===== src/rtl/led_sched_pkg.sv =====
// Shared definitions for the LED event scheduler: FSM states, animation codes
// and the bit positions of the pending-request vector.
package led_sched_pkg;

    typedef enum logic [2:0] {
        IDLE,
        ISSUE,
        WAIT_BUSY,
        RUN,
        GAP
    } sched_state_t;

    localparam logic [1:0] ANIM_GBEST   = 2'd0;
    localparam logic [1:0] ANIM_PBEST   = 2'd1;
    localparam logic [1:0] ANIM_CRASH   = 2'd2;
    localparam logic [1:0] ANIM_LOWFUEL = 2'd3;

    localparam int unsigned PEND_GBEST   = 0;
    localparam int unsigned PEND_PBEST   = 1;
    localparam int unsigned PEND_CRASH   = 2;
    localparam int unsigned PEND_LOWFUEL = 3;

endpackage


===== src/rtl/led_event_scheduler_prio_arb.sv =====
// Combinational fixed-priority picker GBEST > PBEST > CRASH > LOWFUEL;
// the aging flag lets a pending LOWFUEL jump the queue.
import led_sched_pkg::*;

module led_sched_prio_arb (
    input  logic [3:0] pending,
    input  logic       aging,
    output logic       valid,
    output logic [1:0] code
);

    always_comb begin
        valid = |pending;
        code  = ANIM_GBEST;
        if (aging && pending[PEND_LOWFUEL]) begin
            code = ANIM_LOWFUEL;
        end else if (pending[PEND_GBEST]) begin
            code = ANIM_GBEST;
        end else if (pending[PEND_PBEST]) begin
            code = ANIM_PBEST;
        end else if (pending[PEND_CRASH]) begin
            code = ANIM_CRASH;
        end else if (pending[PEND_LOWFUEL]) begin
            code = ANIM_LOWFUEL;
        end
    end

endmodule


===== src/rtl/led_event_scheduler.sv =====
// Latches game events, arbitrates them and drives the LED animator handshake.
// Optional LOWFUEL starvation guard: define LED_SCHED_AGING_EN.
import led_sched_pkg::*;

module led_event_scheduler #(
    parameter int unsigned GAP_CYCLES = 16,
    parameter int unsigned START_TMO  = 4,
    parameter int unsigned RUN_TMO    = 4096
) (
    input  logic       clk,
    input  logic       rst,
    input  logic       ev_gbest,
    input  logic       ev_pbest,
    input  logic       ev_crash,
    input  logic       ev_lowfuel,
    input  logic       game_active,
    input  logic       anim_busy,
    input  logic       anim_done,
    output logic       anim_start,
    output logic [1:0] anim_sel,
    output logic       gauge_pass,
    output logic [3:0] pending,
    output logic [3:0] coalesced,
    output logic       err
);

    sched_state_t state, state_nx;
    logic [15:0]  timer;
    logic [3:0]   pend_q, pend_nx;
    logic [3:0]   coal_q;
    logic [1:0]   sel_q;
    logic         err_q;
    logic         tmo_hit;

    logic [3:0]   ev;
    logic [3:0]   merged;
    logic [2:0]   merge_cnt;
    logic [4:0]   coal_sum;
    logic [3:0]   grant_clr;
    logic         grant;
    logic         arb_valid;
    logic [1:0]   arb_code;
    logic         aging;

    led_sched_prio_arb u_arb (
        .pending (pend_q),
        .aging   (aging),
        .valid   (arb_valid),
        .code    (arb_code)
    );

    assign grant = (state == ISSUE) && arb_valid;

    // Low-fuel pulses outside a round are dropped before they can latch or merge.
    assign ev        = {ev_lowfuel & game_active, ev_crash, ev_pbest, ev_gbest};
    assign merged    = ev & pend_q;
    assign merge_cnt = {2'b00, merged[0]} + {2'b00, merged[1]}
                     + {2'b00, merged[2]} + {2'b00, merged[3]};
    assign coal_sum  = {1'b0, coal_q} + {2'b00, merge_cnt};

    always_comb begin
        grant_clr = '0;
        if (grant) begin
            grant_clr[arb_code] = 1'b1;
            if (arb_code == ANIM_GBEST) begin
                grant_clr[PEND_PBEST] = 1'b1;
            end
        end
    end

    always_comb begin
        pend_nx = (pend_q | ev) & ~grant_clr;
        if (!game_active) begin
            pend_nx[PEND_LOWFUEL] = 1'b0;
        end
    end

    always_comb begin
        state_nx = state;
        tmo_hit  = 1'b0;
        case (state)
            IDLE: begin
                if (|pend_q) state_nx = ISSUE;
            end
            ISSUE: begin
                // A lone LOWFUEL request can vanish when the round ends.
                state_nx = arb_valid ? WAIT_BUSY : IDLE;
            end
            WAIT_BUSY: begin
                if (anim_busy) begin
                    state_nx = RUN;
                end else if (timer == 16'(START_TMO - 1)) begin
                    tmo_hit  = 1'b1;
                    state_nx = GAP;
                end
            end
            RUN: begin
                if (anim_done) begin
                    state_nx = GAP;
                end else if (timer == 16'(RUN_TMO - 1)) begin
                    tmo_hit  = 1'b1;
                    state_nx = GAP;
                end
            end
            GAP: begin
                if (timer == 16'(GAP_CYCLES - 1)) begin
                    state_nx = (|pend_q) ? ISSUE : IDLE;
                end
            end
            default: state_nx = IDLE;
        endcase
    end

    always_ff @(posedge clk) begin
        if (!rst) begin
            state  <= IDLE;
            timer  <= '0;
            pend_q <= '0;
            coal_q <= '0;
            sel_q  <= ANIM_GBEST;
            err_q  <= 1'b0;
        end else begin
            state  <= state_nx;
            timer  <= (state_nx != state) ? '0 : timer + 16'd1;
            pend_q <= pend_nx;
            coal_q <= coal_sum[4] ? 4'hF : coal_sum[3:0];
            if (grant) sel_q <= arb_code;
            if (tmo_hit) err_q <= 1'b1;
        end
    end

`ifdef LED_SCHED_AGING_EN
    logic [2:0] skip_q;

    assign aging = (skip_q >= 3'd4);

    always_ff @(posedge clk) begin
        if (!rst) begin
            skip_q <= '0;
        end else if (!pend_q[PEND_LOWFUEL]) begin
            skip_q <= '0;
        end else if (grant) begin
            if (arb_code == ANIM_LOWFUEL) begin
                skip_q <= '0;
            end else if (skip_q < 3'd4) begin
                skip_q <= skip_q + 3'd1;
            end
        end
    end
`else
    assign aging = 1'b0;
`endif

    assign anim_start = grant;
    assign anim_sel   = grant ? arb_code : sel_q;
    assign gauge_pass = (state == IDLE);
    assign pending    = pend_q;
    assign coalesced  = coal_q;
    assign err        = err_q;

endmodule


===== config.mk =====
export PLATFORM = asap7
export DESIGN_NAME = led_event_scheduler
export DESIGN_NICKNAME = d
export VERILOG_FILES = /design/src/rtl/led_sched_pkg.sv /design/src/rtl/led_event_scheduler_prio_arb.sv /design/src/rtl/led_event_scheduler.sv
export SDC_FILE = /design/constraint.sdc
export NUM_CORES = 1
export LEC_CHECK = 0
export ABC_AREA = 0
export BUFFER_PORTS_ARGS = -buffer_cell BUFx2_ASAP7_75t_R
export CORE_MARGIN = 1
export CORE_UTILIZATION = 53
export CORNER = TC
export DETAILED_ROUTE_END_ITERATION = 12
export PLACE_DENSITY = 0.78
export SKIP_LAST_GASP = 1
export SYNTH_ARGS = -nofsm -noshare
export SYNTH_HDL_FRONTEND = slang
export SYNTH_HIERARCHICAL = 1
export SYNTH_MINIMUM_KEEP_SIZE = 0
export SYNTH_SLANG_ARGS = --single-unit

===== constraint.sdc =====
# times in ps, capacitances in fF
create_clock -name clk -period 360 [get_ports clk]
set_input_delay 72 -clock clk [delete_from_list [all_inputs] [get_ports clk]]
set_output_delay 72 -clock clk [all_outputs]
set_load 2 [all_outputs]

# [Yosys cells after proc, flatten, opt, wreduce, memory -nomap -nowiden]
# Index checks and enable logic that the tools add are counted.
# W data, S select, Z words.
[word_totals] reg_bits=30
[classes] add_sub_neg=5 order_cmp=2 eq_ne=8 mux=24 bitwise=6 reduce_logical=7
[ops] operator="$mux W3" n=6
[ops] operator="$add A16 B1 Y16 const B" n=1
[ops] operator="$eq A16 B12 Y1 const B" n=1
[ops] operator="$eq A16 B2 Y1 const B" n=1
[ops] operator="$eq A16 B4 Y1 const B" n=1
[ops] operator="$pmux W3 S5" n=1
[ops] operator="$mux W2" n=6
[ops] operator="$and A4 B4 Y4" n=2
[ops] operator="$mux W4" n=2
[ops] operator="$mux W1" n=7
[ops] operator="$eq A3 B2 Y1 const B" n=2
[ops] operator="$add A4 B3 Y5" n=1
[ops] operator="$not A4 Y4" n=1
[ops] operator="$or A4 B4 Y4" n=1
[ops] operator="$reduce_or A4 Y1" n=1
[ops] operator="$add A2 B1 Y3" n=1
[ops] operator="$add A3 B1 Y3" n=1
[ops] operator="$eq A3 B1 Y1 const B" n=1
[ops] operator="$eq A3 B3 Y1 const B" n=1
[ops] operator="$logic_not A3 Y1" n=1
[ops] operator="$lt A2 B3 Y1 const B" n=1
[ops] operator="$ne A3 B3 Y1" n=1
[ops] operator="$add A1 B1 Y2" n=1
[ops] operator="$demux W1 S2" n=1
[ops] operator="8 further kinds" n=9

# [Longest topological paths before layout]
# Gate-level depths: netlist (run 1).
[depth] ltp_word=12 mapped_depth=10

# [Modules after synthesis]
# Netlist (run 1), hierarchy kept.
[by_module_without_submodules] mod="led_event_scheduler" instances=1 cells_each=178 area_per_inst_um2=24.917 seq_area_each_um2=8.748
[by_module_without_submodules] mod="led_sched_prio_arb" instances=1 cells_each=8 area_per_inst_um2=0.729 seq_area_each_um2=0.000

# [Worst setup path before layout (run 1)]
# Ideal clock, no wire load.
[synth_path] path_type="register to register" startpoint="register timer[3]" endpoint="register timer[15]" t_arrival_ps=353.2 setup_slack_ps=-13.7 stages_incl_launch_ff=9 path_buffers=2 synth_period_minus_slack_ps=373.7 cell_sequence="DFFHQNx1 -> OR5x1 -> OR5x1 -> BUFx6f -> NOR2x2 -> AND5x1 -> OR4x2 -> BUFx6f -> AND5x2"
[synth_between] elab_chain_len=6 elab_cells_between_ends=12 classes_between="add/sub: 1; eq/ne: 4; mux: 6; reduce/logical: 1"
[synth_rtl] element="from (decl)" line="led_event_scheduler.sv:28" source="logic [15:0] timer;"
[synth_rtl] element="from (signal assigned)" line="led_event_scheduler.sv:124" source="timer <= (state_nx != state) ? '0 : timer + 16'd1;"
[synth_rtl] element="$eq A16 B12 Y1 or $eq A16 B2 Y1 (tied branches)" line="led_event_scheduler.sv:100, led_event_scheduler.sv:92"
[synth_rtl] element="$mux W3, on equally long branches" line="led_event_scheduler.sv:100, led_event_scheduler.sv:92"
[synth_rtl] element="$mux W3, on equally long branches" line="led_event_scheduler.sv:98, led_event_scheduler.sv:90"
[synth_rtl] element="$pmux W3 S5" line="led_event_scheduler.sv:81" source="case (state)"
[synth_rtl] element="$ne A3 B3 Y1" line="led_event_scheduler.sv:124"
[synth_rtl] element="$reduce_or A2 Y1 (no line)"
# Several ways; a longest one is shown, not always the timed one.
# A chain may end at the register's enable or synchronous reset.

# [Worst setup path after layout (run 1)]
[layout_path] startpoint="register timer[0]" endpoint="register timer[13]"
# Same word-level chain as after synthesis.

==> impl_metrics.toml, run 1 <==
[sta]
tightest_slew_ps = 69.9
period_minus_slack_ps = 348
final.period_utilization_pct = 96.7
rsz0062_at_grt = "no"
finalWorstSetupSlack_ps = 11.9
max_freq_mhz = 2870
worst_clock_skew_ps = 5.47
hold_viol = 0
timing.hold.ws_ps = 54.0
slew_headroom_pct = 78.2
setup_viol = 0
finalMaxSlewViolations = 0

[grt]
grt_use_m3_pct = 15.6
grt-ovfl-total = 0
grt_usage_pct = 7.44
use_m2_pct = 16.0
grt_max_degree = 17
grt-busiest-layer = "M2"
grt_pass1_wl_um = 749
grt_use_m4_pct = 2.57
grt_pass1_vias = 1715

[place]
hpwl_um = 349
io_buffer_count = 21
placedInstanceArea_sq_um = 29.3
routabilityCongestion = 0.533
dp_slack_ps = 13.3

[critical_path]
cp_max_fo = 16
critical-path-max-stage-delay_ps = 67
path_buf_inv = 1
arrival_ps = 385
timing.rr.start = "timer[0]"
cp-end-kind = "flop"
r2r_slack_ps = 12
r2r-end = "timer[13]"
path_delay_family = "simple AND/OR/NAND/NOR gates"
critPathSlowestCell = "OR5x1"
crit_chain = "OR5x1 -> OR5x1 -> OA31x2 -> OA22x2 -> OAI21x1 -> BUFx6f -> AND5x1"
worstSetupStartpointType = "flop"
ff2ff_path_depth = 7
crit_required_ps = 396
critPathLaunch = "timer[0]"
path_class = "flop to flop"
cpMostUsedCell = "OR5x1"

[worst_hold_path]
worstHoldEndpoint = "pending[1]"
hp-start = "ev_pbest"
holdPathStages = 2
hp-class = "primary input to flop"

[clock_network]
clock-root-buffer = "BUFx2"
cts_buffers = 5
clock_path_buffers = 2
htreeDepth = 2
cts.sinks = 30
cts_tree = "built"
clk_pin_slew_ps = 32
clock_latency_ps = 51

[synthesis]
synth_cell_types = 32
syn_inst = 186
netlist.area_leader.share_pct = 34.1
synth_comb_area_leader = "simple AND/OR/NAND/NOR gates"
yosys_warnings = 33
ys.flop_type = "DFFHQNx1"
synth-seq-cells = 30
postSynthAreaPerCell_sq_um = 0.138
synthSimpleGateAreaFrac_pct = 35.2
synth_seq_area_share_pct = 34.1
synthAdderAreaFrac_pct = 2.39
netlist_area_sq_um = 25.6
synth-xor-area-share_pct = 6.88
yosysMostFrequentCell = "DFFHQNx1"
async_flop_share_pct = 0
ys_top_cells_by_count = "DFFHQNx1 (30), INVx1 (22), OA21x2 (12), NAND2x1 (11), AND4x1 (10)"
netlist_top_cells_area = "DFFHQNx1 (34%), AND5x2 (8.0%), XOR2x2 (5.6%), OA21x2 (4.8%), AND4x1 (4.0%)"
yosysTopAreaCell = "DFFHQNx1"
synth_compound_area_share_pct = 13.8

[routing]
drt-m2-wl_um = 171
first_iter_violations = 32
routed-wl-m4_um = 47
routed-via-count = 1834
firstDrtPassIters = 4
route.detailed.drc = 0
wl_um = 461
routed_via_density = 6.67
wl_per_cell_um = 1.68
antenna_left = 0
m3_length_um = 232

[pwr]
peakVddDrop_v = 0.00212
leakage_nw = 28.0
powerDensity_nw_per_um2 = 8780
power_w = 0.000267

[finish]
n_fill_cell = 234
regArea_sq_um = 8.76
finalInstanceArea_sq_um = 30.4
fin_util_pct = 65.3
fin_nets = 236
multi_input_area_sq_um = 15.3
area_growth_pct = 18.7
layout-drive-gt1-share_pct = 48.4
antenna_cells = 0

[floorplan]
start_util_pct = 55.0
die_y_um = 8.96
die_area_sq_um = 80.2
num_io_pins = 22
coreArea_sq_um = 46.7
die_x_um = 8.96
rows = 25

[job]
maxCapViolCount = 0

[run_status]
status = "finished clean"
## sequential cells by signal (all words and copies together), names as in the netlist
name	flops
coalesced	4
err	1
state	3
timer	16
sel_q	2
pending	4
## per-layer routing
layer | vias up | share of wire, %
M1 | 728 | -
M2 | 988 | 37
M3 | 102 | 50
M4 | 16 | 10
M5 | 0 | 2.0
M6 | 0 | 0
M7 | - | 0
## repair_timing
| item | CTS | global route |
|---|---|---|
| cloned | 0 | 1 |
| setup endpoints to repair | 2 | 2 |
| resized for setup | 3 | 1 |
| pin swaps | 0 | 1 |
| setup buffers | 2 | 0 |
| hold buffers | 0 | 0 |
## through the flow
stage	TNS (ps)	instances
6_report	0	275
3_5_place_dp	0	264
2_1_floorplan	-109	187
3_3_place_gp	0	264
5_1_grt	0	275
4_1_cts	0	274
## report_power, final
group          switching (W)  leakage, nW  internal [W]  total (W)
sequential        0.00000567         6.69      0.000109   0.000114
combinational      0.0000487         20.5     0.0000368  0.0000855
clock              0.0000339        0.853     0.0000334  0.0000673
total              0.0000882         28.0      0.000179   0.000267
## cells by family (layout without fill, tap and decap cells)
group                      after synthesis  in the layout
buffers and inverters                   32             69
and+or+nand+nor                         79             80
other                                    1              2
AOI/OAI and AO/OA                       30             30
xor gates and xnor gates                11             11
DFF                                     30             30
adders and majority gates                3              3
## area by class of cell
cell class,count,area share (%)
multi-input combinational,124,50.1
sequential,30,28.8
timing repair buffer,38,10.1
tap,50,4.79
inverter,23,3.45
clock buffer,8,2.49
tie,2,0.287
## how the worst max path moves through the flow
stage	endpoint	slack [ps]	depth (start not counted)
4_1_cts	anim_sel[0]	6	5
5_1_grt	anim_sel[0]	0.4	7
6_report	timer[13]	12	7
3_5_place_dp	timer[13]	13	6
3_3_place_gp	timer[1]	19	6
2_1_floorplan	timer[10]	-11	8
## worst reg2reg max path, stage delays in order, from the launching register on
cell and delay [ps]:
DFFHQNx1 59, OR5x1 53, OR5x1 67, OA31x2 39, OA22x2 30, OAI21x1 15
BUFx6f 27, AND5x1 44
## cells in the final DEF (no fill, tap or decap), types with 3 or more instances in the layout
| cell | count |
|---|---|
| OA211x2 | 3 |
| AND4x2 | 4 |
| BUFx2 | 27 |
| AO21x1 | 5 |
| NOR2x1 | 7 |
| OA21x2 | 12 |
| OR3x1 | 6 |
| DFFHQNx1 | 29 |
| XOR2x2 | 9 |
| AND4x1 | 9 |
| OR2x2 | 7 |
| BUFx3 | 16 |
| OA31x2 | 3 |
| NAND2x1 | 11 |
| INVx2 | 3 |
| INVx1 | 20 |
| AND5x2 | 8 |
| OAI21x1 | 4 |
| AND2x2 | 6 |
| FAx1 | 3 |
| AND3x1 | 8 |
| AND5x1 | 6 |
(Power assumes the default switching activity.)
==> inputs of run 2 (changes only) <==
--- a/config.mk
+++ b/config.mk
@@ -12,6 +12,7 @@
 export CORNER = TC
 export DETAILED_ROUTE_END_ITERATION = 12
 export PLACE_DENSITY = 0.78
+export SETUP_SLACK_MARGIN = 50.0
 export SKIP_LAST_GASP = 1
 export SYNTH_ARGS = -nofsm -noshare
 export SYNTH_HDL_FRONTEND = slang
==> impl_metrics.toml, run 2 (same netlist as run 1, synthesis figures left out) <==
[routing]
first_iter_violations = 59
wl_per_cell_um = 1.73
firstDrtPassIters = 4
antenna_left = 0
wl_um = 494
routed-via-count = 1875
route.detailed.drc = 0
routed_via_density = 6.58

[grt]
grt_max_degree = 17
grt_pass1_wl_um = 802
grt-ovfl-total = 0
grt_usage_pct = 8.01
grt_pass1_vias = 1769

[critical_path]
cp.depth = 7
cp_max_fo = 8
timing.rr.start = "timer[4]"
arrival_ps = 380
cpMostUsedCell = "OR5x1"
cp-end-kind = "flop"
crit_chain = "OR5x1 -> OR5x1 -> BUFx3 -> NOR2x2 -> AND5x2 -> OR4x2 -> AND5x1"
crit_required_ps = 397
crit_end = "timer[14]"
critical-path-max-stage-delay_ps = 63
critPathLaunch = "timer[4]"
path_class = "flop to flop"
critPathSlowestCell = "OR5x1"
path_buf_inv = 1
worstSetupStartpointType = "flop"
path_delay_family = "simple AND/OR/NAND/NOR gates"
ff2ff_path_depth = 7
r2r_slack_ps = 17
r2r-end = "timer[14]"

[place]
routabilityCongestion = 0.536
io_buffer_count = 21
dp_slack_ps = 13.0
hpwl_um = 354

[pwr]
p_sw_w = 0.0000911
leakage_nw = 30.6
seqPwrFrac_pct = 40.6
power_w = 0.000279
p_comb_share_pct = 35.3
powerDensity_nw_per_um2 = 8770
p_clk_share_pct = 24.1
peakVddDrop_v = 0.00192
p_int_w = 0.000188
sw_frac_of_total_pct = 32.6

[finish]
top_register = "timer"
area_growth_pct = 24.2
fin_nets = 246
final_cell_mix = "DFFHQNx1 (29), BUFx2 (24), BUFx3 (24), INVx1 (20), OA21x2 (12)"
layout-drive-gt1-share_pct = 52.3
layout_commonest_cell = "DFFHQNx1"
antenna_cells = 0
largest_reg_flops = 16

[floorplan]
die_y_um = 8.96
num_io_pins = 22
die_x_um = 8.96
rows = 25
die_area_sq_um = 80.2
coreArea_sq_um = 46.7
start_util_pct = 55.0

[sta]
finalMaxSlewViolations = 0
period_minus_slack_ps = 343
timing.hold.ws_ps = 53.3
finalWorstSetupSlack_ps = 17.1
hold_viol = 0
tightest_slew_ps = 69.0
final.period_utilization_pct = 95.3
max_freq_mhz = 2920
slew_headroom_pct = 78.4
rsz0062_at_grt = "yes"
setup_viol = 0
worst_clock_skew_ps = 3.84

[clock_network]
clock-root-buffer = "BUFx2"
clk_pin_slew_ps = 29
htreeDepth = 2
cts_hold_buf = 0
clock_path_buffers = 2
cts.sinks = 30
clock_latency_ps = 51
cts_buffers = 5
cts_tree = "built"

[worst_hold_path]
hp-class = "primary input to flop"

[job]
maxCapViolCount = 0

[run_status]
status = "finished clean"
run 2: how the worst min path moves through the flow:
| stage | end | cells after the start | start |
|---|---|---|---|
| after floorplan | timer[0] | 1 | timer[0] |
| after global placement | err | 2 | err |
| after detailed placement | sel_q[1] | 2 | sel_q[1] |
| after CTS | pending[1] | 2 | ev_pbest |
| after global routing | pending[1] | 2 | ev_pbest |
| final | pending[1] | 2 | ev_pbest |
run 2: final cells by class:
type                       count  area, sq um
tie                            2       0.0875
timing repair buffer          48         4.29
tap                           50         1.46
clock buffer                   8        0.758
fill                         231         14.8
sequential                    30         8.76
multi-input combinational    124         15.4
inverter                      23         1.05
run 2: power groups by stage:
stage | logic [W] | registers [W] | clock network [W]
3_3_place_gp | 0.0000830 | 0.000118 | 0
5_1_grt | 0.000102 | 0.000114 | 0.0000705
3_5_place_dp | 0.0000844 | 0.000118 | 0
2_1_floorplan | 0.0000661 | 0.000119 | 0
6_report | 0.0000986 | 0.000113 | 0.0000671
4_1_cts | 0.0000964 | 0.000113 | 0.0000675
run 2: repair_timing:
action                                  4_1_cts  5_1_grt
hold endpoints to repair                      0        0
setup buffers                                 8        2
endpoints found under the setup margin       23       23
resized for setup                            12        3
gates cloned                                  2        0
pin swaps                                    20        9
run 2: layer usage:
metal / up-vias / routed length, um / track usage (%)
M1: 748 / - / -
M2: 994 / 181 / 16.5
M3: 119 / 256 / 17.6
M4: 14 / 46 / 2.73
M5: 0 / 10 / 1.65
M6: 0 / 0 / 0
M7: - / 0 / 0
run 2: metrics by stage:
stage | setup TNS (ps) | utilization [%] | cell area (sq um) | std cells
after floorplan | -106 | - | 25.9 | 187
after global placement | 0 | 63.2 | 29.5 | 265
after detailed placement | 0 | 63.2 | 29.5 | 265
after CTS | 0 | 67.7 | 31.6 | 283
after global routing | 0 | 68.3 | 31.8 | 285
final | 0 | 68.3 | 31.8 | 285
==> inputs of run 3 (changes only) <==
--- a/config.mk
+++ b/config.mk
@@ -7,10 +7,12 @@
 export LEC_CHECK = 0
 export ABC_AREA = 0
 export BUFFER_PORTS_ARGS = -buffer_cell BUFx2_ASAP7_75t_R
+export CORE_ASPECT_RATIO = 2
 export CORE_MARGIN = 1
 export CORE_UTILIZATION = 53
 export CORNER = TC
 export DETAILED_ROUTE_END_ITERATION = 12
+export GPL_TIMING_DRIVEN = 0
 export PLACE_DENSITY = 0.78
 export SETUP_SLACK_MARGIN = 50.0
 export SKIP_LAST_GASP = 1
==> impl_metrics.toml, run 3 (same netlist as run 1, synthesis figures left out) <==
[finish]
top_register = "timer"
finalInstanceArea_sq_um = 33.3
largest_reg_flops = 16
final_cell_mix = "DFFHQNx1 (30), BUFx2 (28), BUFx3 (24), INVx1 (17), OA21x2 (12)"
antenna_cells = 0
area_growth_pct = 30.0
layout_commonest_cell = "DFFHQNx1"
fin_nets = 253
layout-drive-gt1-share_pct = 54.5

[routing]
routed_via_density = 6.07
wl_um = 467
wl_per_cell_um = 1.49
route.detailed.drc = 0
routed-via-count = 1906
first_iter_violations = 38
firstDrtPassIters = 3
antenna_left = 0

[sta]
tightest_slew_ps = 66.4
hold_viol = 0
setup_viol = 0
worst_clock_skew_ps = 5.75
slew_headroom_pct = 79.2
tns_ps = 0
max_freq_mhz = 2840
period_minus_slack_ps = 352
rsz0062_at_grt = "yes"
final.period_utilization_pct = 97.7
finalMaxSlewViolations = 0

[pwr]
peakVddDrop_v = 0.00392
sw_frac_of_total_pct = 33.9
leakage_nw = 32.3
seqPwrFrac_pct = 42.0
p_sw_w = 0.0000922
p_int_w = 0.000180
p_clk_share_pct = 19.8
powerDensity_nw_per_um2 = 8160
p_comb_share_pct = 38.2

[place]
hpwl_um = 316
placedInstanceArea_sq_um = 29.5
io_buffer_count = 21
routabilityCongestion = 0.515

[clock_network]
clock_path_buffers = 2
cts_buffers = 5
clock_latency_ps = 51
cts_hold_buf = 0
cts.sinks = 30
clk_pin_slew_ps = 31
cts_tree = "built"
clock-root-buffer = "BUFx2"
htreeDepth = 2

[floorplan]
die_y_um = 11.8
num_io_pins = 22
die_x_um = 6.92
die_area_sq_um = 81.9
rows = 36
start_util_pct = 54.3
coreArea_sq_um = 47.2

[critical_path]
worstSetupStartpointType = "flop"
crit_required_ps = 397
arrival_ps = 389
ff2ff_path_depth = 8
cp_max_fo = 6
timing.rr.start = "timer[4]"
path_class = "flop to flop"
cp-end-kind = "flop"
critPathLaunch = "timer[4]"

[grt]
grt-ovfl-total = 0
grt_pass1_wl_um = 790
grt_pass1_vias = 1825
grt_usage_pct = 7.23
grt_max_degree = 11

[worst_hold_path]
holdPathStages = 2
hp-class = "primary input to flop"
hp-start = "ev_pbest"

[job]
maxCapViolCount = 0

[run_status]
status = "finished clean"
==> run 3: timing repair <==
| action | CTS | global route |
|---|---|---|
| gates resized for setup | 21 | 4 |
| setup buffers | 20 | 5 |
| pin swaps | 15 | 5 |
| gates cloned | 1 | 0 |
| endpoints found under the setup margin | 26 | 23 |
==> run 3: path summary, 6_finish.rpt <==
path	to	slack (ps)
min reg2reg	sel_q[1]	67
min	pending[1]	51
max reg2reg	timer[5]	8
max	timer[5]	8
==> run 3: final cells by class <==
type | count | area, sq um
buffer | 9 | 1.09
clock buffer | 7 | 0.510
clock inverter | 1 | 0.0729
fill | 214 | 13.9
inverter | 23 | 1.09
multi-input combinational | 123 | 15.5
sequential | 30 | 8.75
tap | 72 | 2.10
tie | 2 | 0.0875
timing repair buffer | 47 | 4.14
==> run 3: metal layers <==
layer  wire, um  track usage, %
M4           35            2.00
M6            0               0
M7            0               0
M5           13            1.78
M3          240            15.6
M2          178            15.5
==> run 3: worst max-delay path, stage by stage, from the launching register on <==
cell and delay (ps):
DFFHQNx1 57, OR5x1 54, OR5x1 52, BUFx6f 24, OA31x2 26, OA22x2 28
OAI21x1 28, BUFx3 34, AND5x2 33
==> run 3: stage by stage <==
step                power, W  util, %  hold slack (ps)  setup WS [ps]  cells
floorplan           0.000185        -             72.4          -10.6    187
global placement    0.000199     62.5             67.6          -29.9    280
detailed placement  0.000200     62.5             67.8          -30.8    280
CTS                 0.000270     69.1             50.2           10.4    309
global route        0.000281     70.6             46.9           1.59    314
finish              0.000272     70.6             50.8           8.11    314
==> run 3: power by group through the flow <==
stage / logic (W) / clock network, W / registers, W
after CTS: 0.000101 / 0.0000547 / 0.000114
after global placement: 0.0000797 / 0 / 0.000119
after global routing: 0.000108 / 0.0000575 / 0.000115
after detailed placement: 0.0000805 / 0 / 0.000120
final: 0.000104 / 0.0000539 / 0.000114
after floorplan: 0.0000661 / 0 / 0.000119
